**src/rtl/neur_aer_out_tx_pkg.sv**
```systemverilog
// Shared definitions for the neuron-event egress path: AER handshake state
// encoding and the layout of the neuron core event word.
package neur_aer_out_tx_pkg;

    typedef enum logic [1:0] {
        ST_IDLE         = 2'd0,
        ST_REQ          = 2'd1,
        ST_WAIT_ACK_LOW = 2'd2
    } aer_tx_state_t;

    localparam int NEUR_EVT_SPIKE_BIT = 6;
    localparam int NEUR_EVT_W         = 7;
    localparam int AER_EVT_W          = 8;

endpackage

```
**src/rtl/aer_evt_fifo.sv**
```systemverilog
// Synchronous event FIFO; a push at full is accepted only when a pop
// frees a slot on the same edge.
module aer_evt_fifo #(
    parameter int WIDTH = 8,
    parameter int DEPTH = 8
) (
    input  logic             clk,
    input  logic             rstn,
    input  logic             push,
    input  logic             pop,
    input  logic [WIDTH-1:0] din,
    output logic [WIDTH-1:0] head,
    output logic             full,
    output logic             empty,
    output logic             drop
);
    localparam int PW = $clog2(DEPTH);

    logic [WIDTH-1:0] mem [DEPTH];
    logic [PW-1:0]    wr_ptr;
    logic [PW-1:0]    rd_ptr;
    logic [PW:0]      count;
    logic             do_push;
    logic             do_pop;

    assign do_pop  = pop & ~empty;
    assign do_push = push & (~full | do_pop);
    assign drop    = push & ~do_push;

    always_ff @(posedge clk) begin
        if (!rstn) begin
            wr_ptr <= '0;
            rd_ptr <= '0;
            count  <= '0;
        end else begin
            if (do_push) wr_ptr <= wr_ptr + PW'(1);
            if (do_pop)  rd_ptr <= rd_ptr + PW'(1);
            case ({do_push, do_pop})
                2'b10:   count <= count + (PW+1)'(1);
                2'b01:   count <= count - (PW+1)'(1);
                default: count <= count;
            endcase
        end
    end

    // Storage needs no reset; the pointers alone define what is valid.
    always_ff @(posedge clk) begin
        if (do_push) mem[wr_ptr] <= din;
    end

    assign head  = mem[rd_ptr];
    assign full  = (count == (PW+1)'(DEPTH));
    assign empty = (count == '0);

endmodule

```
**src/rtl/neur_aer_out_tx.sv**
```systemverilog
// Neuron spike egress: buffers firing neuron addresses and sends them
// off-chip over a 4-phase AER REQ/ACK handshake with an asynchronous ACK.
//
//  state           | meaning
//  ST_IDLE         | no request out; start one when an event waits and ack_s is low
//  ST_REQ          | REQ high, ADDR held; ack_s high drops REQ and pops the event
//  ST_WAIT_ACK_LOW | REQ low, waiting for the receiver to release ACK
module neur_aer_out_tx
    import neur_aer_out_tx_pkg::*;
#(
    parameter int M          = AER_EVT_W,
    parameter int FIFO_DEPTH = 8
) (
    input  logic                  CLK,
    input  logic                  RSTN_syncn,
    input  logic                  SPI_GATE_ACTIVITY_sync,
    input  logic                  SPI_OVF_CLR,
    input  logic                  CTRL_NEURMEM_CS,
    input  logic                  CTRL_NEURMEM_WE,
    input  logic [M-1:0]          CTRL_NEURMEM_ADDR,
    input  logic [NEUR_EVT_W-1:0] NEUR_EVENT_OUT,
    output logic [M-1:0]          AEROUT_ADDR,
    output logic                  AEROUT_REQ,
    input  logic                  AEROUT_ACK,
    output logic                  AER_TX_FULL,
    output logic                  AER_TX_OVF
);
    aer_tx_state_t state_q;
    aer_tx_state_t state_d;

    logic         ack_m;
    logic         ack_s;
    logic         spike_push;
    logic         fifo_pop;
    logic         fifo_empty;
    logic         fifo_full;
    logic         fifo_drop;
    logic [M-1:0] fifo_head;
    logic         addr_load;
    logic         req_d;
    logic         evt_unused;

    assign evt_unused = ^NEUR_EVENT_OUT[NEUR_EVT_SPIKE_BIT-1:0];

    assign spike_push = CTRL_NEURMEM_CS & CTRL_NEURMEM_WE
                      & NEUR_EVENT_OUT[NEUR_EVT_SPIKE_BIT] & ~SPI_GATE_ACTIVITY_sync;

    aer_evt_fifo #(
        .WIDTH (M),
        .DEPTH (FIFO_DEPTH)
    ) u_fifo (
        .clk   (CLK),
        .rstn  (RSTN_syncn),
        .push  (spike_push),
        .pop   (fifo_pop),
        .din   (CTRL_NEURMEM_ADDR),
        .head  (fifo_head),
        .full  (fifo_full),
        .empty (fifo_empty),
        .drop  (fifo_drop)
    );

    assign AER_TX_FULL = fifo_full;

    always_ff @(posedge CLK) begin
        if (!RSTN_syncn) begin
            ack_m      <= 1'b0;
            ack_s      <= 1'b0;
            AER_TX_OVF <= 1'b0;
        end else begin
            ack_m <= AEROUT_ACK;
            ack_s <= ack_m;
            // A drop on the same edge as a clear keeps the flag set.
            if (fifo_drop)        AER_TX_OVF <= 1'b1;
            else if (SPI_OVF_CLR) AER_TX_OVF <= 1'b0;
        end
    end

    always_ff @(posedge CLK) begin
        if (!RSTN_syncn) begin
            state_q     <= ST_IDLE;
            AEROUT_REQ  <= 1'b0;
            AEROUT_ADDR <= '0;
        end else begin
            state_q    <= state_d;
            AEROUT_REQ <= req_d;
            if (addr_load) AEROUT_ADDR <= fifo_head;
        end
    end

    always_comb begin
        state_d = state_q;
        case (state_q)
            ST_IDLE:         if (!fifo_empty && !ack_s) state_d = ST_REQ;
            ST_REQ:          if (ack_s)                 state_d = ST_WAIT_ACK_LOW;
            ST_WAIT_ACK_LOW: if (!ack_s)                state_d = ST_IDLE;
            default:                                    state_d = ST_IDLE;
        endcase
    end

    always_comb begin
        addr_load = (state_q == ST_IDLE) && (state_d == ST_REQ);
        fifo_pop  = (state_q == ST_REQ) && ack_s;
        req_d     = (state_d == ST_REQ);
    end

endmodule
```
**config.mk**
```make
export PLATFORM = ihp-sg13g2
export DESIGN_NAME = neur_aer_out_tx
export DESIGN_NICKNAME = d
export VERILOG_FILES = /design/src/rtl/neur_aer_out_tx_pkg.sv /design/src/rtl/aer_evt_fifo.sv /design/src/rtl/neur_aer_out_tx.sv
export SDC_FILE = /design/constraint.sdc
export NUM_CORES = 1
export LEC_CHECK = 0
export BUFFER_PORTS_ARGS = -buffer_cell sg13g2_buf_2
export CAP_MARGIN = 20
export CORE_ASPECT_RATIO = 1.1
export CORE_MARGIN = 20
export CORE_UTILIZATION = 50
export CTS_CLUSTER_DIAMETER = 150
export DETAILED_ROUTE_END_ITERATION = 8
export GPL_TIMING_DRIVEN = 1
export PLACE_DENSITY = 0.7
export SLEW_MARGIN = 10
export SYNTH_ARGS = -nofsm -noshare
export SYNTH_HDL_FRONTEND = slang
export SYNTH_HIERARCHICAL = 1
export SYNTH_SLANG_ARGS = --single-unit
export TNS_END_PERCENT = 20
```
**constraint.sdc**
```tcl
create_clock -name CLK -period 2.45 [get_ports CLK]
set_input_delay 0.245 -clock CLK [delete_from_list [all_inputs] [get_ports CLK]]
set_output_delay 0.245 -clock CLK [all_outputs]
set_load 0.01 [all_outputs]
```
==> qor.csv, run 1 <==
metric,value,unit
fmax,0.621,GHz
fin area,8910,um^2
Die Ht,170,um
DIE AREA,27000,um^2
"slowest stage cell, crit path",and4_1,
final WL,11000,um
area grow syn2layout,15.7,%
most frequent cells in the layout,"90 x dfrbpq_1, 90 x tiehi, 81 x mux2_1",
largest net degree at the start of global routing,17,
pre-CTS setup slack,836,ps
Initial Utilization,52.3,%
Metal4 routed WL,118,um
row count,33,
gr ovfl total,0,
Metal2 Routed Length,5780,um
MaxCap Viol Count,0,
CTS sink cnt,90,
final setup margin,839,ps
IO Pins,33,
Iter 0 DRT Violations,84,
area of the multi-input gates,2990,um^2
Sequential cell area,4410,um^2
fin crit period,1610,ps
Power Total,3.07,mW
well tap count,0,
Synth Instances,304,
Inst Count DP,421,
root buffer cell,buf_4,
vias post-DR,2487,
Max H-tree Level,4,
CTS buffer count,17,
Layout Cells excl Fill,444,
fin util,60.5,%
worst skew pair latency,330,ps
Core Region,14700,um^2
CP max FO,8,
IO Port Bufs,26,
Fin Hold WS,64.9,ps
CP peak stage delay,400,ps
Unique masters post-synth,33,
hold crit path type,primary input to flip-flop,
Final setup viols,0,
unrepaired setup endpoints after global routing,no,
post-CTS setup buffers,0,
Yosys top cell area share,57.2,%
Leak,421,nW
drt drc,0,
first-pass GRT wire length,17300,um
Placer Congestion,0.466,
Clock transition at path regs,30,ps
Synth Cell Area,7710,um^2
Clock Skew,3.69,ps
max-fanout violation count,1,
max-slew violation count,0,
Clock Tree Buf Depth,2,
sequential share of the synthesized area,57.2,%
share of cells above drive strength 1,11.3,%
relative slew slack,80.9,%
Sum Neg Setup Slack,0,ps
failing checks,max-fanout violations,
Synth area leader,dfrbpq_1,
WL/cell,24.8,um
via density per instance,5.60,
CTS tree,done,
Critical Path RT,2660,ps
Worst setup EP type,flip-flop,
Mean Syn Cell Area,25.4,um^2
post-CTS sizing,0,
"Net count, final",462,
status,"finished, violations left",
Synth Register Bits,90,
number of global-route vias before repair,2666,
crit path DAT,1830,ps
Metal3 wire length,5110,um
number of fill cells,690,
final period utilization,65.8,%
Peak VDD IR,0.00429,V
Yosys warnings,4,
DR pass1 iterations,4,
Worst Max-Slew Pin Slew,478,ps
synth top area cells,"dfrbpq_1 57%, mux2_1 19%, mux4_1 7.9%",
total track usage,5.81,%
Power Density,345,nW/um^2
Antenna Cells,0,
Placed Instance Area,8490,um^2
critical-path cell list,nor2b_1 > and2_1 > nand3b_1 > buf_1 > and4_1 > mux2_1,
Post-CTS Hold Fix Bufs,0,
flop-to-flop setup slack,840,ps
Fin. Hold Viols,0,
startpoint types,flip-flop,
Antenna Nets Post-Route,0,
critical path type,flip-flop to flip-flop,
post-DP HPWL,8010,um
initial antenna violation count,0,
Die Width,158,um
==> Yosys cell counts, drive strengths merged <==
master	n
a21o	3
inv	9
buf	18
dfrbpq	90
o21ai	4
nor2b	6
xor2	4
nand2b	3
and3	2
and4	2
mux2	81
a221oi	2
nand3b	1
nand4	8
a21oi	5
mux4	16
and2	22
nand3	5
nor3	1
or3	2
or4	2
nor2	9
nor4	2
nand2	4
tiehi	2
xnor2	1
==> routing by layer <==
| metal | part of all wire, % | global-route usage, % | vias up |
|---|---|---|---|
| Metal2 | 52 | 14.3 | 1083 |
| Metal5 | 0 | 0 | - |
| Metal1 | - | - | 1372 |
| Metal3 | 46 | 9.38 | 32 |
| Metal4 | 1.1 | 0 | 0 |
==> path summary, 6_finish.rpt <==
check	startpoint	end	depth (start not counted)
min reg2reg	ack_m	ack_s	1
max	AEROUT_REQ	u_fifo/mem[2][0]	6
min	AEROUT_ACK	ack_m	2
max reg2reg	AEROUT_REQ	u_fifo/mem[2][0]	6
==> report_power, final <==
part           internal, mW  switching (mW)
Clock                 0.499           0.356
Sequential             2.05          0.0175
Combinational        0.0841          0.0627
Total                  2.64           0.437
==> worst max-delay path, delay by kind of cell (launching register included) <==
kind          cells  cell delay [ps]
buf+inv           1              170
flops             1              230
simple gates      4              850
mux               1              230
==> state kept, by name, summed over array words and instances, names as in the netlist, named ones only <==
signal         cells
u_fifo/mem        64
AEROUT_ADDR        8
u_fifo/count       4
u_fifo/rd_ptr      3
u_fifo/wr_ptr      3
AEROUT_REQ         1
AER_TX_OVF         1
ack_m              1
ack_s              1
state_q            1
==> cells by family after synthesis <==
family	count (synthesis)	share of synthesized area, %
muxes	97	27.0
and+or+nand+nor	69	8.92
DFF	90	57.2
buffers and inverters	27	3.84
AOI/OAI and AO/OA	14	1.93
xor gates and xnor gates	5	0.942
other	2	0.188
==> cell type report <==
class	count	share of cell area [%]
Multi-Input combinational cell	185	33.5
Clock buffer	17	4.40
Clock inverter	6	0.366
Timing Repair Buffer	47	4.38
Inverter	9	0.550
Sequential cell	90	49.5
Tie cell	90	7.33
Power figures use the tool's default switching activity.
==> inputs of run 2 (changes only) <==
==> constraint.sdc (replaced) <==
create_clock -name CLK -period 1.6 [get_ports CLK]
set_input_delay 0.16 -clock CLK [delete_from_list [all_inputs] [get_ports CLK]]
set_output_delay 0.16 -clock CLK [all_outputs]
set_load 0.01 [all_outputs]
==> run 2 against run 1 <==
Global-route usage is 0.056 points higher. Wire length is 0.40% higher. The run still ends with max-fanout violations unresolved. Highest routed layer unchanged. Final cell count is 0.90% higher. Worst hold slack worse by 45 ps. Setup slack worse by 720 ps. Critical path depth stayed put. First-iteration DRC count is 2.4% higher. Register-to-register slack worse by 720 ps. Cell area is 0.90% higher.
==> qor.csv, run 2 (synthesis results as in run 1) <==
metric,value,unit
Antenna Nets Post-Route,0,
number of global-route vias before repair,2672,
Power Total,4.72,mW
CP max FO,8,
gr ovfl total,0,
hold crit path type,primary input to flip-flop,
CTS tree,done,
final period utilization,92.6,%
DIE AREA,27000,um^2
post-DP HPWL,8100,um
Leak,411,nW
max-slew violation count,0,
Antenna Cells,0,
Critical Path RT,1820,ps
Peak VDD IR,0.00802,V
critical path type,flip-flop to flip-flop,
worst skew pair latency,340,ps
pre-CTS setup slack,136,ps
crit path DAT,1700,ps
Clock transition at path regs,40,ps
first-pass GRT wire length,17400,um
row count,33,
Clock Skew,4.74,ps
Die Ht,170,um
Largest regs,"u_fifo/mem: 64 flops, AEROUT_ADDR: 8 flops, u_fifo/count: 4 flops",
fmax,0.675,GHz
max reg flops,64,
Critical Path Source,AEROUT_REQ,
"Most flops, register",u_fifo/mem,
relative slew slack,87.2,%
root buffer cell,buf_4,
Sequential cell area,4410,um^2
share of cells above drive strength 1,12.7,%
Placer Congestion,0.467,
DR pass1 iterations,6,
final WL,11100,um
most frequent cells in the layout,"90 x dfrbpq_1, 90 x tiehi, 81 x mux2_1",
Core Region,14700,um^2
CTS sink cnt,90,
Worst setup EP type,flip-flop,
area grow syn2layout,16.7,%
WL/cell,24.7,um
startpoint types,flip-flop,
worst hold stages,3,
unrepaired setup endpoints after global routing,no,
Fin Hold WS,20.2,ps
well tap count,0,
IO Pins,33,
vias post-DR,2425,
Placed Instance Area,8550,um^2
largest net degree at the start of global routing,17,
CTS buffer count,17,
flop-to-flop setup slack,120,ps
"Net count, final",466,
fin area,8990,um^2
initial antenna violation count,0,
total track usage,5.86,%
Hold EP,u_fifo/count[0],
via density per instance,5.41,
Max H-tree Level,4,
final setup margin,119,ps
number of fill cells,715,
Iter 0 DRT Violations,86,
drt drc,0,
fin crit period,1480,ps
Final setup viols,0,
Power Density,525,nW/um^2
status,"finished, violations left",
reg2reg path depth,6,
Clock Tree Buf Depth,2,
max-fanout violation count,1,
Fin. Hold Viols,0,
R2R Path Start,AEROUT_REQ,
MaxCap Viol Count,0,
HP Start,RSTN_syncn,
Die Width,158,um
failing checks,max-fanout violations,
area of the multi-input gates,2990,um^2
Initial Utilization,52.3,%
Worst Max-Slew Pin Slew,320,ps
r2r endpoint,u_fifo/mem[2][4],
Sum Neg Setup Slack,0,ps
IO Port Bufs,26,
post-CTS setup buffers,0,
run 2: cell types whose count changed in the layout (fill, tap and decap cells not counted):
cell / delta
dlygate4sd3_1: +1
buf_1: -4
buf_2: +5
buf_8: +2
run 2: area by class of cell:
type | instances | share of cell area [%]
clock buffer | 17 | 4.36
clock inverter | 6 | 0.363
inverter | 9 | 0.545
multi-input combinational | 185 | 33.2
sequential | 90 | 49.0
tie | 90 | 7.26
timing repair buffer | 51 | 5.22
run 2: timing repair:
action,CTS,global route
resized for setup,0,0
endpoints found under the hold margin,1,0
hold buffers,1,0
run 2: how the worst max path moves through the flow:
stage                             to  slack [ps]  depth (start not counted)
CTS                 u_fifo/mem[2][1]         110                          6
detailed placement  u_fifo/mem[7][4]         140                          6
floorplan           u_fifo/mem[0][0]         400                          7
global placement    u_fifo/mem[2][6]         160                          6
finish              u_fifo/mem[2][4]         120                          6
global route        u_fifo/mem[2][1]          10                          6
run 2: per-layer routing:
| metal | vias up | GRT usage [%] | share of wire, % | routed length (um) |
|---|---|---|---|---|
| Metal5 | - | 0 | 0 | 0 |
| Metal3 | 12 | 9.44 | 44 | 4870 |
| Metal1 | 1375 | - | - | - |
| Metal2 | 1038 | 14.5 | 55 | 6120 |
| Metal4 | 0 | 0 | 0.51 | 56 |
run 2: power by group:
group / total [mW] / switching (mW) / internal [mW]
registers: 3.17 / 0.0273 / 3.15
logic: 0.230 / 0.0988 / 0.131
clock network: 1.32 / 0.556 / 0.766
run 2: worst max-delay path, cell delays in order, from the launching register on:
cell and delay [ps]:
dfrbpq_1 240, nor2b_1 120, and2_1 100, nand3b_1 110, buf_1 170, and4_1 390, mux2_1 220
run 2: per-stage QoR:
stage                     std cells  utilization (%)
after floorplan                 392                -
after global placement          424             58.1
after detailed placement        424             58.1
after CTS                       448             61.1
after global routing            448             61.1
final                           448             61.1
==> inputs of run 3 (changes only) <==
==> constraint.sdc (replaced) <==
create_clock -name CLK -period 1.79 [get_ports CLK]
set_input_delay 0.179 -clock CLK [delete_from_list [all_inputs] [get_ports CLK]]
set_output_delay 0.179 -clock CLK [all_outputs]
set_load 0.01 [all_outputs]
==> run 3 against run 2 <==
The flow still finishes with violations (max-fanout violations). Largest cell class unchanged. Highest routed layer unchanged. Die area stayed put. Clock skew grew 2.3 ps. Clock power fell by 11%. Setup slack gained 52 ps. Final cell count decreased by 0.45%. Register-to-register slack improved by 50 ps.
==> qor.csv, run 3 (synthesis results as in run 1) <==
metric,value,unit
fmax,0.617,GHz
CP max FO,8,
Largest regs,"u_fifo/mem: 64 flops, AEROUT_ADDR: 8 flops, u_fifo/count: 4 flops",
Fin. Hold Viols,0,
Antenna Cells,0,
startpoint types,flip-flop,
via density per instance,5.56,
status,"finished, violations left",
Metal2 Routed Length,6070,um
Antenna Nets Post-Route,0,
Die Ht,170,um
DIE AREA,27000,um^2
Layout Cells excl Fill,446,
worst skew pair latency,340,ps
area grow syn2layout,16.2,%
Inst Count DP,422,
"Net count, final",464,
hold crit path type,primary input to flip-flop,
Peak VDD IR,0.00409,V
Clock transition at path regs,30,ps
number of global-route vias before repair,2731,
pre-CTS setup slack,95.3,ps
Worst setup EP type,flip-flop,
CTS sink cnt,90,
failing checks,max-fanout violations,
gr ovfl total,0,
Iter 0 DRT Violations,121,
Max H-tree Level,4,
Clock Skew,7.06,ps
root buffer cell,buf_4,
CTS buffer count,17,
most frequent cells in the layout,"90 x dfrbpq_1, 90 x tiehi, 81 x mux2_1",
DR pass1 iterations,6,
MaxCap Viol Count,0,
post-CTS setup buffers,0,
drt drc,0,
Worst Max-Slew Pin Slew,832,ps
Fin Hold WS,36.6,ps
Sum Neg Setup Slack,0,ps
Die Width,158,um
well tap count,0,
Final setup viols,0,
max-slew violation count,0,
largest net degree at the start of global routing,17,
Initial Utilization,52.3,%
post-DP HPWL,8160,um
Clock Tree Buf Depth,2,
Metal4 routed WL,46,um
critical path type,flip-flop to flip-flop,
Metal3 wire length,4950,um
unrepaired setup endpoints after global routing,no,
Power Density,470,nW/um^2
crit path DAT,1840,ps
IO Pins,33,
Placer Congestion,0.467,
max-fanout violation count,1,
initial antenna violation count,0,
Leak,412,nW
"Most flops, register",u_fifo/mem,
row count,33,
relative slew slack,66.8,%
share of cells above drive strength 1,11.7,%
WL/cell,24.8,um
IO Port Bufs,26,
Power Total,4.21,mW
final period utilization,90.5,%
CTS tree,done,
final WL,11100,um
total track usage,5.98,%
vias post-DR,2478,
final setup margin,171,ps
Core Region,14700,um^2
max reg flops,64,
fin crit period,1620,ps
first-pass GRT wire length,17600,um
Critical Path RT,2010,ps
==> run 3: path summary, 6_finish.rpt <==
path	start	to	slack, ps	cells after the start
setup / recovery	AEROUT_REQ	u_fifo/mem[5][0]	170	5
hold / removal	RSTN_syncn	u_fifo/count[0]	40	3
setup reg to reg	AEROUT_REQ	u_fifo/mem[5][0]	170	5
hold reg to reg	ack_m	ack_s	280	1
==> run 3: metal layers <==
layer | track usage [%] | share of wire (%)
Metal4 | 0 | 0.42
Metal3 | 9.48 | 45
Metal5 | 0 | 0
Metal2 | 15.0 | 55
==> run 3: worst max-delay path, cell delays in order (launching register included) <==
cell and delay [ps]:
dfrbpq_1 230, nor2b_1 120, and2_1 100, nand3b_1 90, nand4_1 690, mux2_1 270
==> run 3: power breakdown <==
part           total [mW]  switching [mW]  internal (mW)
registers            2.84          0.0243           2.81
logic               0.202          0.0856          0.116
clock network        1.17           0.490          0.684
==> run 3: timing repair <==
item                                   CTS  global route
endpoints found under the hold margin    1             0
resized for setup                        0             0
hold buffers                             1             0
==> run 3: final cells by class <==
type | count | area (um^2)
sequential | 90 | 4410
multi-input combinational | 185 | 2990
timing repair buffer | 49 | 432
inverter | 9 | 49.0
clock inverter | 6 | 32.7
fill | 721 | 5770
clock buffer | 17 | 392
tie | 90 | 653
==> run 3: through the flow <==
step           cell area, um^2  util, %
2_1_floorplan             8350        -
3_3_place_gp              8510     57.8
3_5_place_dp              8510     57.8
4_1_cts                   8960     60.8
5_1_grt                   8960     60.8
6_report                  8960     60.8
